File: src/rtl/bcd_run_ctrl.sv
// Four-digit packed-BCD run controller: prescaled up/down counting with start/stop/clear/load.
// Optional lap capture register enabled by defining BCD_RUN_CTRL_LAP_EN.
module bcd_run_ctrl #(
    parameter int TICK_DIV = 4
) (
    input  logic        i_clk,
    input  logic        i_rst,
    input  logic        i_start,
    input  logic        i_stop,
    input  logic        i_clear,
    input  logic        i_load,
    input  logic [15:0] i_load_val,
    input  logic        i_up_dn,
    input  logic        i_lap,
    output logic [15:0] o_count,
    output logic [1:0]  o_state,
    output logic        o_running,
    output logic        o_done,
    output logic [15:0] o_lap_val
);

    typedef enum logic [1:0] {
        IDLE  = 2'b00,
        RUN   = 2'b01,
        PAUSE = 2'b10,
        DONE  = 2'b11
    } state_t;

    localparam logic [7:0] PRESC_MAX = 8'(TICK_DIV - 1);

    function automatic logic [15:0] bcd_inc(input logic [15:0] v);
        logic [15:0] r;
        logic        c;
        r = v;
        c = 1'b1;
        for (int i = 0; i < 4; i++) begin
            if (c) begin
                if (v[4*i +: 4] >= 4'd9) begin
                    r[4*i +: 4] = 4'd0;
                end else begin
                    r[4*i +: 4] = v[4*i +: 4] + 4'd1;
                    c = 1'b0;
                end
            end
        end
        return r;
    endfunction

    function automatic logic [15:0] bcd_dec(input logic [15:0] v);
        logic [15:0] r;
        logic        b;
        r = v;
        b = 1'b1;
        for (int i = 0; i < 4; i++) begin
            if (b) begin
                if (v[4*i +: 4] == 4'd0) begin
                    r[4*i +: 4] = 4'd9;
                end else begin
                    r[4*i +: 4] = v[4*i +: 4] - 4'd1;
                    b = 1'b0;
                end
            end
        end
        return r;
    endfunction

    function automatic logic [15:0] bcd_sat(input logic [15:0] v);
        logic [15:0] r;
        for (int i = 0; i < 4; i++) begin
            r[4*i +: 4] = (v[4*i +: 4] > 4'd9) ? 4'd9 : v[4*i +: 4];
        end
        return r;
    endfunction

    state_t      r_state, w_state_nxt;
    logic [15:0] r_count, w_count_nxt;
    logic [7:0]  r_presc, w_presc_nxt;
    logic        r_running, r_done, w_done_nxt;
    logic [15:0] r_lap_val, w_lap_nxt;
    logic [15:0] w_term, w_step_val;

    assign w_term     = i_up_dn ? 16'h9999 : 16'h0000;
    assign w_step_val = i_up_dn ? bcd_inc(r_count) : bcd_dec(r_count);

    // Command arbitration (clear > load > stop > start) and prescaled stepping.
    always_comb begin
        w_state_nxt = r_state;
        w_count_nxt = r_count;
        w_presc_nxt = r_presc;
        w_done_nxt  = 1'b0;
        if (i_clear) begin
            w_count_nxt = 16'h0000;
            w_presc_nxt = 8'd0;
            w_state_nxt = IDLE;
        end else if (i_load && (r_state != RUN)) begin
            w_count_nxt = bcd_sat(i_load_val);
            w_presc_nxt = 8'd0;
            w_state_nxt = IDLE;
        end else if (i_stop && (r_state == RUN)) begin
            w_state_nxt = PAUSE;
        end else if (i_start && ((r_state == IDLE) || (r_state == PAUSE))
                     && (r_count != w_term)) begin
            w_state_nxt = RUN;
        end else if (r_state == RUN) begin
            if (r_presc == PRESC_MAX) begin
                w_presc_nxt = 8'd0;
                w_count_nxt = w_step_val;
                if (w_step_val == w_term) begin
                    w_state_nxt = DONE;
                    w_done_nxt  = 1'b1;
                end else begin
                    w_state_nxt = RUN;
                end
            end else begin
                w_presc_nxt = r_presc + 8'd1;
            end
        end else begin
            w_state_nxt = r_state;
        end
    end

    // Lap capture sees the pre-step count because it samples the current register.
    always_comb begin
`ifdef BCD_RUN_CTRL_LAP_EN
        if (i_lap && ((r_state == RUN) || (r_state == PAUSE))) begin
            w_lap_nxt = r_count;
        end else begin
            w_lap_nxt = r_lap_val;
        end
`else
        // lap has no effect in this build; the capture register stays zero.
        w_lap_nxt = 16'h0000 & {16{i_lap}};
`endif
    end

    // State, count, prescaler and registered status outputs.
    always_ff @(posedge i_clk) begin
        if (i_rst) begin
            r_state   <= IDLE;
            r_count   <= 16'h0000;
            r_presc   <= 8'd0;
            r_running <= 1'b0;
            r_done    <= 1'b0;
            r_lap_val <= 16'h0000;
        end else begin
            r_state   <= w_state_nxt;
            r_count   <= w_count_nxt;
            r_presc   <= w_presc_nxt;
            r_running <= (w_state_nxt == RUN);
            r_done    <= w_done_nxt;
            r_lap_val <= w_lap_nxt;
        end
    end

    assign o_count   = r_count;
    assign o_state   = r_state;
    assign o_running = r_running;
    assign o_done    = r_done;
    assign o_lap_val = r_lap_val;

endmodule

File: config.mk
export PLATFORM = asap7
export DESIGN_NAME = bcd_run_ctrl
export DESIGN_NICKNAME = d
export VERILOG_FILES = /design/src/rtl/bcd_run_ctrl.sv
export SDC_FILE = /design/constraint.sdc
export NUM_CORES = 1
export LEC_CHECK = 0
export BUFFER_PORTS_ARGS = -buffer_cell BUFx2_ASAP7_75t_R
export CAP_MARGIN = 10
export CORE_MARGIN = 0.75
export CORE_UTILIZATION = 45
export CORNER = BC
export DETAILED_ROUTE_END_ITERATION = 10
export MAX_ROUTING_LAYER = M5
export PLACE_DENSITY_LB_ADDON = 0.2
export SLEW_MARGIN = 20
export SYNTH_ARGS = -nofsm -noshare
export SYNTH_HDL_FRONTEND = slang
export SYNTH_SLANG_ARGS = --single-unit
File: constraint.sdc
# times in ps, capacitances in fF
create_clock -name i_clk -period 710 [get_ports i_clk]
set_clock_uncertainty 20 [all_clocks]
set_input_delay 106.5 -clock i_clk [delete_from_list [all_inputs] [get_ports i_clk]]
set_output_delay 106.5 -clock i_clk [all_outputs]
set_load 5 [all_outputs]
==> out/results.ini, run 1 <==
[final_layout]
regArea_sq_um = 8.16
finalNetCount = 431
multi_input_area_sq_um = 30.9
drive_gt1_share_pct = 36.7
areaGrowthSynthToFinish_pct = 4.99
diodes = 0
fill_cells = 558

[clocking]
cts_root_buf = BUFx2
ctsHoldBuffers = 0
htree_levels = 1
cts_sinks = 28
cts_buffers = 3
clkTransAtPathRegs_ps = 38
post_cts_resized = 0
cts_setup_buffers = 0
cts_tree = built
clockBufferDepth = 2
clkLatencyLatePin_ps = 40

[grt]
grtUsageTotal_pct = 11.7
overflow = 0
grt_max_degree = 38
grt_pass1_vias = 3178
use_m2_pct = 23.0
grt_pass1_wl_mm = 1.57
grt_use_m3_pct = 16.7
grtUsagem4_pct = 2.17
grt-busiest-layer = M2

[floorplan]
pin_count = 60
chipWidth_um = 11.5
die_y_um = 11.5
dieArea_sq_um = 132
core_area_sq_um = 96.6
start_util_pct = 46.3
std_cell_rows = 36

[placement]
gp_congestion = 0.662
portBuffers = 42
dpl.hpwl_um = 742

[yosys]
ys_ff_latch = 28
async_flop_share_pct = 0
yosys.area.top_type_share_pct = 18.3
synth_area_leaders = DFFHQNx1 (18%), OA211x2 (7.0%), BUFx2 (5.9%)
ys.warnings.count = 1
yosysUniqueCellTypes = 41
ys_seq_area_share_pct = 18.3
avgSynthCellArea_sq_um = 0.114
synth_area_leader_cell = DFFHQNx1
syn-cell-area_sq_um = 44.7
synth_top_flop_cell = DFFHQNx1
netlist_instances = 392

[worst_setup_path]
arrival_ps = 408
crit_slowest_cell = INVx1
crit_path_start_kind = primary input
critPathCaptureType = flop
cp_max_fo = 37
crit_family = buffers and inverters
crit_required_ps = 730
crit_chain = BUFx2 -> INVx1 -> AO21x1 -> AND3x1 -> AO21x1 -> OR4x1 -> OR5x1 -> OA211x2 -> OA211x2
worstSetupPathType = in -> reg
slowest_delay_ps = 66
critical_path_buf_inv_count = 2

[routing]
initialDrtViolationCount = 114
dr.pass1.iters = 4
vias = 3560
drt-wirelength-per-cell_um = 2.10
drtAntennaViolNets = 0
vias_per_cell = 7.45
route.detailed.drc = 0
finalWirelength_mm = 1.00

[timing]
period_needed_ps = 388
period_share_pct = 54.7
hold_viol_final = 0
worst_pin_slew_ps = 145
slew_viol_final = 0
fin_tns_setup_ps = 0
relSlewSlack_pct = 54.6
report.final.setup_viol = 0
fmax_ghz = 2.58
rsz0062_at_grt = no

[run_status]
outcome = completed

[power_and_ir_drop]
switching_share_pct = 39.2
p_leak_nw = 29.2
p_int_mw = 0.102
combPwrFrac_pct = 43.2
seqPwrFrac_pct = 40.8
power.density_mw_per_mm2 = 3560
p_sw_mw = 0.0654
total_power_mw = 0.167
p_clk_share_pct = 16.0
max-vdd-ir-drop_v = 0.00145

[min_path]
min_path_type = reg -> reg

[run]
drv_cap = 0

## layout make-up
type / instances / share of cell area [%]
Inverter: 39 / 3.73
Sequential cell: 28 / 17.4
Clock buffer: 3 / 0.466
Tap cell: 72 / 4.47
Multi-Input combinational cell: 277 / 65.8
Tie cell: 16 / 1.49
Timing Repair Buffer: 42 / 6.52
Clock inverter: 1 / 0.155
## final timing paths
kind | cells past startpoint | endpoint | slack (ps) | startpoint
worst min-delay path | 2 | r_presc[0] | 29 | r_presc[0]
worst max register to register | 7 | o_count[15] | 357 | o_state[0]
worst max-delay path | 9 | o_running | 322 | i_up_dn
worst min register to register | 2 | r_presc[0] | 29 | r_presc[0]
## Yosys cell counts (2+ instances only)
library cell,number
AND2x2,12
AND3x1,26
AND4x1,9
AND4x2,5
AND5x1,5
AO21x1,20
AO221x1,4
AO31x2,4
AOI211x1,8
AOI21x1,11
BUFx2,36
BUFx3,5
BUFx4f,2
BUFx6f,4
DFFHQNx1,28
INVx1,36
INVx2,3
NAND2x1,25
NAND3x1,9
NOR2x1,10
OA211x2,27
OA21x2,14
OA22x2,3
OA31x2,2
OA33x2,2
OAI21x1,9
OAI22x1,2
OR2x2,15
OR3x1,24
OR4x1,7
OR5x1,4
XNOR2x2,10
XOR2x2,3
## state kept, by name, summed over array words and instances, names as in the netlist
signal / flops
o_count: 16
o_done: 1
o_running: 1
o_state: 2
r_presc: 8
## cell usage in the layout, fill, tap and decap left out, types with 2 or more instances in the layout
cell type  synthesis  final
OA31x2             2      2
INVx1             36     36
AO21x1            20     20
OR2x2             15     15
AOI21x1           11     11
AND2x2            12     12
OAI22x1            2      2
OA22x2             3      3
OA211x2           27     27
BUFx2             36     45
OA33x2             2      2
AO221x1            4      4
XNOR2x2           10     10
AND4x1             9      9
NAND2x1           25     25
OA21x2            14     14
INVx2              3      3
AND5x1             5      5
OR5x1              4      4
NAND3x1            9      9
OR4x1              7      7
AND3x1            26     26
OAI21x1            9      9
AND4x2             5      5
AO31x2             4      4
TIELOx1            1     16
OR3x1             24     24
XOR2x2             3      3
AOI211x1           8      8
DFFHQNx1          28     28
NOR2x1            10     10
## layer usage
metal	routed length, um	part of all wire [%]
M2	431	43
M3	467	47
M4	80	8.0
M5	23	2.3
M6	0	0
M7	0	0
## power groups by stage
stage	combinational [mW]	clock (mW)	sequential (mW)
floorplan	0.0708	0	0.0650
global placement	0.0713	0	0.0703
detailed placement	0.0715	0	0.0703
CTS	0.0718	0.0268	0.0681
global route	0.0748	0.0286	0.0685
finish	0.0721	0.0268	0.0681
## worst reg2reg max path, stage delays in order, from the launching register on
cell and delay [ps]:
DFFHQNx1 47, INVx2 17, NAND2x1 21, AND2x2 47
OAI21x1 83, INVx1 53, OA211x2 47, AOI211x1 11
## per-stage QoR
step / hold WS, ps / instances / utilization [%] / cell area, sq um / setup slack (ps)
2_1_floorplan: 25.5 / 407 / - / 45.4 / 384
3_3_place_gp: 27.1 / 474 / 48.3 / 46.7 / 283
3_5_place_dp: 27.7 / 474 / 48.3 / 46.7 / 282
4_1_cts: 29.6 / 478 / 48.6 / 47.0 / 331
5_1_grt: 32.1 / 478 / 48.6 / 47.0 / 320
6_report: 29.3 / 478 / 48.6 / 47.0 / 322
## cells by family (layout without fill, tap and decap cells)
kind of cell,after synthesis,after routing,synth area share [%]
xor+xnor,13,13,4.66
other cells,1,16,0.0978
compound gates,111,111,31.0
simple gates,153,153,33.4
flops,28,28,18.3
buf+inv,86,85,12.6
Note: power is estimated with default switching activity, not from simulation.
==> run 2, diff against run 1 <==
==> constraint.sdc (replaced) <==
# times in ps, capacitances in fF
create_clock -name i_clk -period 350 [get_ports i_clk]
set_clock_uncertainty 20 [all_clocks]
set_input_delay 52.5 -clock i_clk [delete_from_list [all_inputs] [get_ports i_clk]]
set_output_delay 52.5 -clock i_clk [all_outputs]
set_load 5 [all_outputs]
==> run 2 against run 1 <==
Sequential share of layout area down 0.43 points. Final area rose by 2.5%. Critical path type is now reg -> reg. First-iteration DRC count down 18%. Register-to-register slack lost 320 ps. Critical endpoint is now o_state[1]. Critical path depth is 1 lower. Combinational power rose by 110%. Clock-buffer cell count unchanged. Clock power is 100% higher. Sequential cell count is the same. Highest routed layer unchanged. Largest power group unchanged. Utilization up 1.2 points. Worst hold slack worse by 17 ps. Cell count rose by 2.7%.
==> out/results.ini, run 2 (synthesis results as in run 1) <==
[placement]
dpl.hpwl_um = 785  ; +5.7%
portBuffers = 42  ; unchanged
gp_congestion = 0.649  ; -1.9%

[timing]
relSlewSlack_pct = 73.2  ; +19 points
worst_pin_slew_ps = 85.7  ; -59.6 ps
report.final.setup_viol = 0  ; unchanged
period_share_pct = 89.8
hold_viol_final = 0  ; unchanged
fin_tns_setup_ps = 0  ; unchanged
fmax_ghz = 3.18
rsz0062_at_grt = no
period_needed_ps = 314
slew_viol_final = 0  ; unchanged

[final_layout]
finalNetCount = 444  ; +3.0%
regArea_sq_um = 8.16  ; unchanged
areaGrowthSynthToFinish_pct = 7.66
multi_input_area_sq_um = 30.9  ; unchanged
drive_gt1_share_pct = 38.7  ; +2.0 points
largest_register_ffs = 16  ; unchanged
mostFrequentLayoutCells = BUFx2 (45), INVx1 (36), DFFHQNx1 (28)
diodes = 0  ; unchanged
fill_cells = 555  ; -0.54%
final_common_cell = BUFx2

[routing]
vias = 3680  ; +3.4%
finalWirelength_mm = 1.01  ; +0.80%
initialDrtViolationCount = 93  ; -18%
vias_per_cell = 7.49  ; +0.63%
drtAntennaViolNets = 0  ; unchanged
drt-wirelength-per-cell_um = 2.06  ; -1.9%
dr.pass1.iters = 4  ; unchanged
route.detailed.drc = 0  ; unchanged

[worst_setup_path]
critPathCaptureType = flop
reg2reg_setup_slack_ps = 36  ; -321 ps
crit_path_start_kind = flop
crit_required_ps = 362  ; -368 ps
endpoint = o_state[1]
cp_max_fo = 14  ; -62%
worstSetupPathType = reg -> reg
timing.rr.start = o_count[0]
r2r_end = o_state[1]
crit_chain = AND4x2 -> AND4x2 -> OR2x2 -> OA22x2 -> AND4x1 -> AND4x2 -> OA21x2 -> OA211x2
cp-startpoint = o_count[0]
arrival_ps = 326  ; -82 ps
cp_common_cell = AND4x2
crit_slowest_cell = DFFHQNx1
slowest_delay_ps = 65  ; about the same
rr_worst_depth = 8  ; +1

[grt]
grt_max_degree = 32  ; -16%
overflow = 0  ; unchanged
grtUsageTotal_pct = 12.0  ; +0.34 points
grt_pass1_vias = 3262  ; +2.6%
grt_pass1_wl_mm = 1.62  ; +2.8%

[min_path]
min_path_type = in -> reg
whs_path_depth = 3  ; +1
worstHoldStart = i_rst

[clocking]
cts_root_buf = BUFx2
cts_sinks = 28  ; unchanged
cts_tree = built
clkLatencyLatePin_ps = 40  ; about the same
htree_levels = 1  ; unchanged
post_cts_resized = 0  ; unchanged
clkTransAtPathRegs_ps = 38  ; about the same
cts_buffers = 3  ; unchanged
ctsHoldBuffers = 0  ; unchanged
clockBufferDepth = 2  ; unchanged
cts_setup_buffers = 0  ; unchanged

[power_and_ir_drop]
p_leak_nw = 30.7  ; +5.1%
max-vdd-ir-drop_v = 0.00284  ; +95%
power.density_mw_per_mm2 = 7100  ; +100%
total_power_mw = 0.342  ; +100%

[floorplan]
die_y_um = 11.5  ; unchanged
std_cell_rows = 36  ; unchanged
chipWidth_um = 11.5  ; unchanged
dieArea_sq_um = 132  ; unchanged
core_area_sq_um = 96.6  ; unchanged
start_util_pct = 46.3  ; unchanged
pin_count = 60  ; unchanged

[run]
drv_cap = 0  ; unchanged

[run_status]
outcome = completed

[run 2: cell types whose count changed in the layout (fill, tap and decap cells not counted), sizes merged]
cell	before	now
BUF	45	58
[run 2: routing by layer]
metal	track usage [%]	wire length, um
M2	23.3	432
M3	17.8	469
M4	2.17	88
M5	1.40	20
M6	-	0
M7	-	0
[run 2: area by class of cell]
cell class / count / area share (%)
multi-input cells: 277 / 64.2
flip-flops and latches: 28 / 17.0
repair buffers: 55 / 8.84
well taps: 72 / 4.36
inverters: 39 / 3.63
tie cells: 16 / 1.45
clock buffers: 3 / 0.454
clock inverters: 1 / 0.151
[run 2: worst min path at each step]
stage | slack, ps | end
2_1_floorplan | 25 | r_presc[0]
3_3_place_gp | 27 | r_presc[0]
3_5_place_dp | 28 | r_presc[0]
4_1_cts | 13 | o_count[12]
5_1_grt | 12 | o_count[15]
6_report | 13 | o_count[12]
[run 2: per-stage QoR]
step	setup WS (ps)	cells	util (%)	instance area [sq um]	hold WS, ps
CTS	38.8	491	49.9	48.2	12.7
global placement	40.7	487	49.6	47.9	27.1
detailed placement	39.7	487	49.6	47.9	27.7
global route	31.6	491	49.9	48.2	12.4
finish	35.7	491	49.9	48.2	12.6
floorplan	68.5	407	-	45.4	25.5
[run 2: report_power, final]
part	internal, mW	switching [mW]	total (mW)
Clock	0.0137	0.0401	0.0538
Combinational	0.0696	0.0850	0.155
Sequential	0.125	0.00842	0.133
[run 2: worst max-delay path, delay by kind of cell, from the launching register on]
kind | cells | cell delay (ps)
simple gates | 5 | 161
flops | 1 | 65
compound gates | 3 | 55
==> run 3, diff against run 2 <==
--- a/config.mk
+++ b/config.mk
@@ -5,6 +5,7 @@
 export SDC_FILE = /design/constraint.sdc
 export NUM_CORES = 1
 export LEC_CHECK = 0
+export ABC_AREA = 1
 export BUFFER_PORTS_ARGS = -buffer_cell BUFx2_ASAP7_75t_R
 export CAP_MARGIN = 10
 export CORE_MARGIN = 0.75
==> constraint.sdc (replaced) <==
# times in ps, capacitances in fF
create_clock -name i_clk -period 390 [get_ports i_clk]
set_clock_uncertainty 20 [all_clocks]
set_input_delay 58.5 -clock i_clk [delete_from_list [all_inputs] [get_ports i_clk]]
set_output_delay 58.5 -clock i_clk [all_outputs]
set_load 5 [all_outputs]
==> run 3 against run 2 <==
Sequential cell count did not move. Synthesized cell count grew 14%. Largest cell class unchanged. Critical path depth up 4. Highest routed layer unchanged.
==> out/results.ini, run 3 <==
[run_status]
outcome = completed

[yosys]
synth_area_leaders = DFFHQNx1 (17%), NAND2x1 (9.2%), NOR2x1 (8.4%)
avgSynthCellArea_sq_um = 0.106  ; -6.7%
ys_ff_latch = 28  ; unchanged
yosys.area.top_type_share_pct = 17.1  ; -1.1 points
yosysUniqueCellTypes = 34  ; -17%
synth_top_flop_cell = DFFHQNx1
ys_seq_area_share_pct = 17.1  ; -1.1 points
syn-cell-area_sq_um = 47.7  ; +6.6%
synth_area_leader_cell = DFFHQNx1
ys.warnings.count = 1  ; unchanged
synth_most_common_cell = INVx1
synthTopCellsByCount = INVx1 (60), NAND2x1 (50), NOR2x1 (46)
netlist_instances = 448  ; +14%
async_flop_share_pct = 0  ; unchanged

[worst_setup_path]
r2r_end = o_state[1]
crit_chain = NAND2x2 -> NOR3x1 -> NAND2x2 -> NOR2x1 -> NAND2x1 -> AOI21x1 -> NOR2x2 -> NAND2x2 -> NOR2x1 -> AOI21x1 -> OAI21x1 -> AND2x4
crit_family = simple AND/OR/NAND/NOR gates
slowest_delay_ps = 63  ; -2 ps
crit_path_start_kind = flop
cp_max_fo = 8  ; -6
timing.rr.start = o_count[0]
crit_slowest_cell = DFFHQNx1
critPathCaptureType = flop
worstSetupPathType = reg -> reg
reg2reg_setup_slack_ps = 73  ; +37 ps
crit_required_ps = 403  ; +41 ps
rr_worst_depth = 12  ; +4
cp_common_cell = NAND2x2
critical_path_buf_inv_count = 0  ; unchanged
arrival_ps = 330  ; +4 ps

[power_and_ir_drop]
combPwrFrac_pct = 47.0  ; +1.8 points
power.density_mw_per_mm2 = 6340  ; -11%
seqPwrFrac_pct = 37.0  ; -2.0 points
p_leak_nw = 30.2  ; -1.7%
max-vdd-ir-drop_v = 0.00203  ; -28%
p_sw_mw = 0.140  ; +5.2%
switching_share_pct = 43.2  ; +4.1 points
p_int_mw = 0.185  ; -11%
p_clk_share_pct = 16.0  ; +0.3 points

[grt]
grt_pass1_wl_mm = 1.61  ; -0.50%
grt_max_degree = 30  ; -6.3%
overflow = 0  ; unchanged
grtUsageTotal_pct = 11.5  ; -0.50 points
grt_pass1_vias = 3466  ; +6.3%

[routing]
vias_per_cell = 6.74  ; -10%
route.detailed.drc = 0  ; unchanged
route.m3.wl_um = 489  ; +4.3%
initialDrtViolationCount = 41  ; -56%
finalWirelength_mm = 1.01  ; unchanged
m4_length_um = 65  ; -26%
dr.pass1.iters = 2  ; -2
drtAntennaViolNets = 0  ; unchanged
wl_m2_um = 427  ; -1.2%
drt-wirelength-per-cell_um = 1.84  ; -11%
vias = 3698  ; +0.49%

[min_path]
whs_path_depth = 3  ; unchanged
min_path_type = in -> reg
whs_endpoint = o_running
worstHoldStart = i_clear

[timing]
fmax_ghz = 3.15  ; -0.83%
worst_pin_slew_ps = 104  ; +18.3 ps
period_needed_ps = 317  ; +2.62 ps
hold-worst-slack_ps = 12.9  ; +0.289 ps
hold_viol_final = 0  ; unchanged
fin_tns_setup_ps = 0  ; unchanged
rsz0062_at_grt = no
relSlewSlack_pct = 67.5  ; -5.7 points
slew_viol_final = 0  ; unchanged
period_share_pct = 81.3  ; -8.5 points
report.final.setup_viol = 0  ; unchanged

[clocking]
cts_root_buf = BUFx2
clkLatencyLatePin_ps = 40  ; about the same
cts_tree = built
cts_buffers = 3  ; unchanged
clockBufferDepth = 2  ; unchanged
post_cts_resized = 0  ; unchanged
cts_setup_buffers = 0  ; unchanged
cts_sinks = 28  ; unchanged
clkTransAtPathRegs_ps = 37  ; about the same
htree_levels = 1  ; unchanged
ctsHoldBuffers = 0  ; unchanged

[floorplan]
std_cell_rows = 37  ; +2.8%
start_util_pct = 46.5  ; +0.21 points
dieArea_sq_um = 139  ; +5.7%
die_y_um = 11.8  ; +2.8%
chipWidth_um = 11.8  ; +2.8%
core_area_sq_um = 102  ; +6.1%
pin_count = 60  ; unchanged

[final_layout]
largest_register_ffs = 16  ; unchanged
mostFrequentLayoutCells = INVx1 (60), NAND2x1 (50), NOR2x1 (46)
finalNetCount = 500  ; +13%
final_common_cell = INVx1
areaGrowthSynthToFinish_pct = 7.64  ; about the same
drive_gt1_share_pct = 23.6  ; -15 points
stdcell_area_sq_um = 51.3  ; +6.6%
final_util_pct = 50.1  ; +0.22 points
diodes = 0  ; unchanged

[placement]
placed_area_sq_um = 51.0  ; +6.5%
portBuffers = 42  ; unchanged
gp_congestion = 0.655  ; +0.91%
dpl.hpwl_um = 811  ; +3.4%

[run]
drv_cap = 0  ; unchanged

==> run 3: cell count changes after synthesis, moves of 9 or more <==
cell     delta
AOI21x1    +23
OAI21x1    +13
OR3x1      -22
NOR2x1     +36
INVx1      +24
NOR3x1     +15
OR2x2      -15
NAND2x1    +25
OA21x2      +9
XNOR2x2     -9
OA211x2    -26
AO21x1     +15
==> run 3: area by class of cell <==
| type | count | area, sq um |
|---|---|---|
| clock buffers | 4 | 0.335 |
| fillers | 600 | 51.2 |
| inverters | 67 | 3.06 |
| multi-input cells | 313 | 33.4 |
| flip-flops and latches | 28 | 8.16 |
| well taps | 74 | 2.16 |
| tie cells | 16 | 0.700 |
| repair buffers | 47 | 3.50 |
==> run 3: logic make-up after synthesis <==
| logic type | count (synthesis) | synth area share (%) |
|---|---|---|
| AO/OA/AOI/OAI | 129 | 30.2 |
| flip-flops | 28 | 17.1 |
| XOR/XNOR | 5 | 1.68 |
| other | 1 | 0.0917 |
| AND/OR/NAND/NOR | 179 | 38.2 |
| buffers and inverters | 106 | 12.7 |
==> run 3: worst max path at each step <==
stage,from,endpoint,depth (start not counted)
finish,o_count[0],o_state[1],12
global route,o_count[1],o_running,12
CTS,o_count[0],o_state[1],12
detailed placement,o_count[0],o_state[1],12
global placement,o_count[0],o_state[1],12
floorplan,o_count[6],o_running,12
==> run 3: power by group through the flow <==
| stage | Sequential (mW) | Combinational, mW | Clock [mW] |
|---|---|---|---|
| floorplan | 0.118 | 0.143 | 0 |
| global placement | 0.124 | 0.152 | 0 |
| detailed placement | 0.124 | 0.152 | 0 |
| CTS | 0.120 | 0.152 | 0.0516 |
| global route | 0.121 | 0.160 | 0.0545 |
| finish | 0.120 | 0.153 | 0.0520 |
==> run 3: worst register-to-register path, stage delays in order, from the launching register on <==
cell and delay [ps]:
DFFHQNx1 63, NAND2x2 33, NOR3x1 37, NAND2x2 36, NOR2x1 21, NAND2x1 14
AOI21x1 13, NOR2x2 13, NAND2x2 10, NOR2x1 12, AOI21x1 10, OAI21x1 14
AND2x4 15
==> run 3: per-layer routing <==
layer / track usage (%) / share of wire [%] / up-vias
M4: 1.45 / 6.4 / 35
M2: 21.5 / 42 / 1989
M3: 18.3 / 48 / 177
M7: - / 0 / -
M5: 1.33 / 2.9 / 0
M1: - / - / 1497
M6: - / 0 / 0
==> run 3: stage by stage <==
step / std cells / power (mW) / setup WS [ps]
finish: 549 / 0.325 / 73.0
detailed placement: 545 / 0.276 / 79.2
global placement: 545 / 0.276 / 82.1
floorplan: 463 / 0.261 / 108
global route: 549 / 0.335 / 64.2
CTS: 549 / 0.324 / 77.9
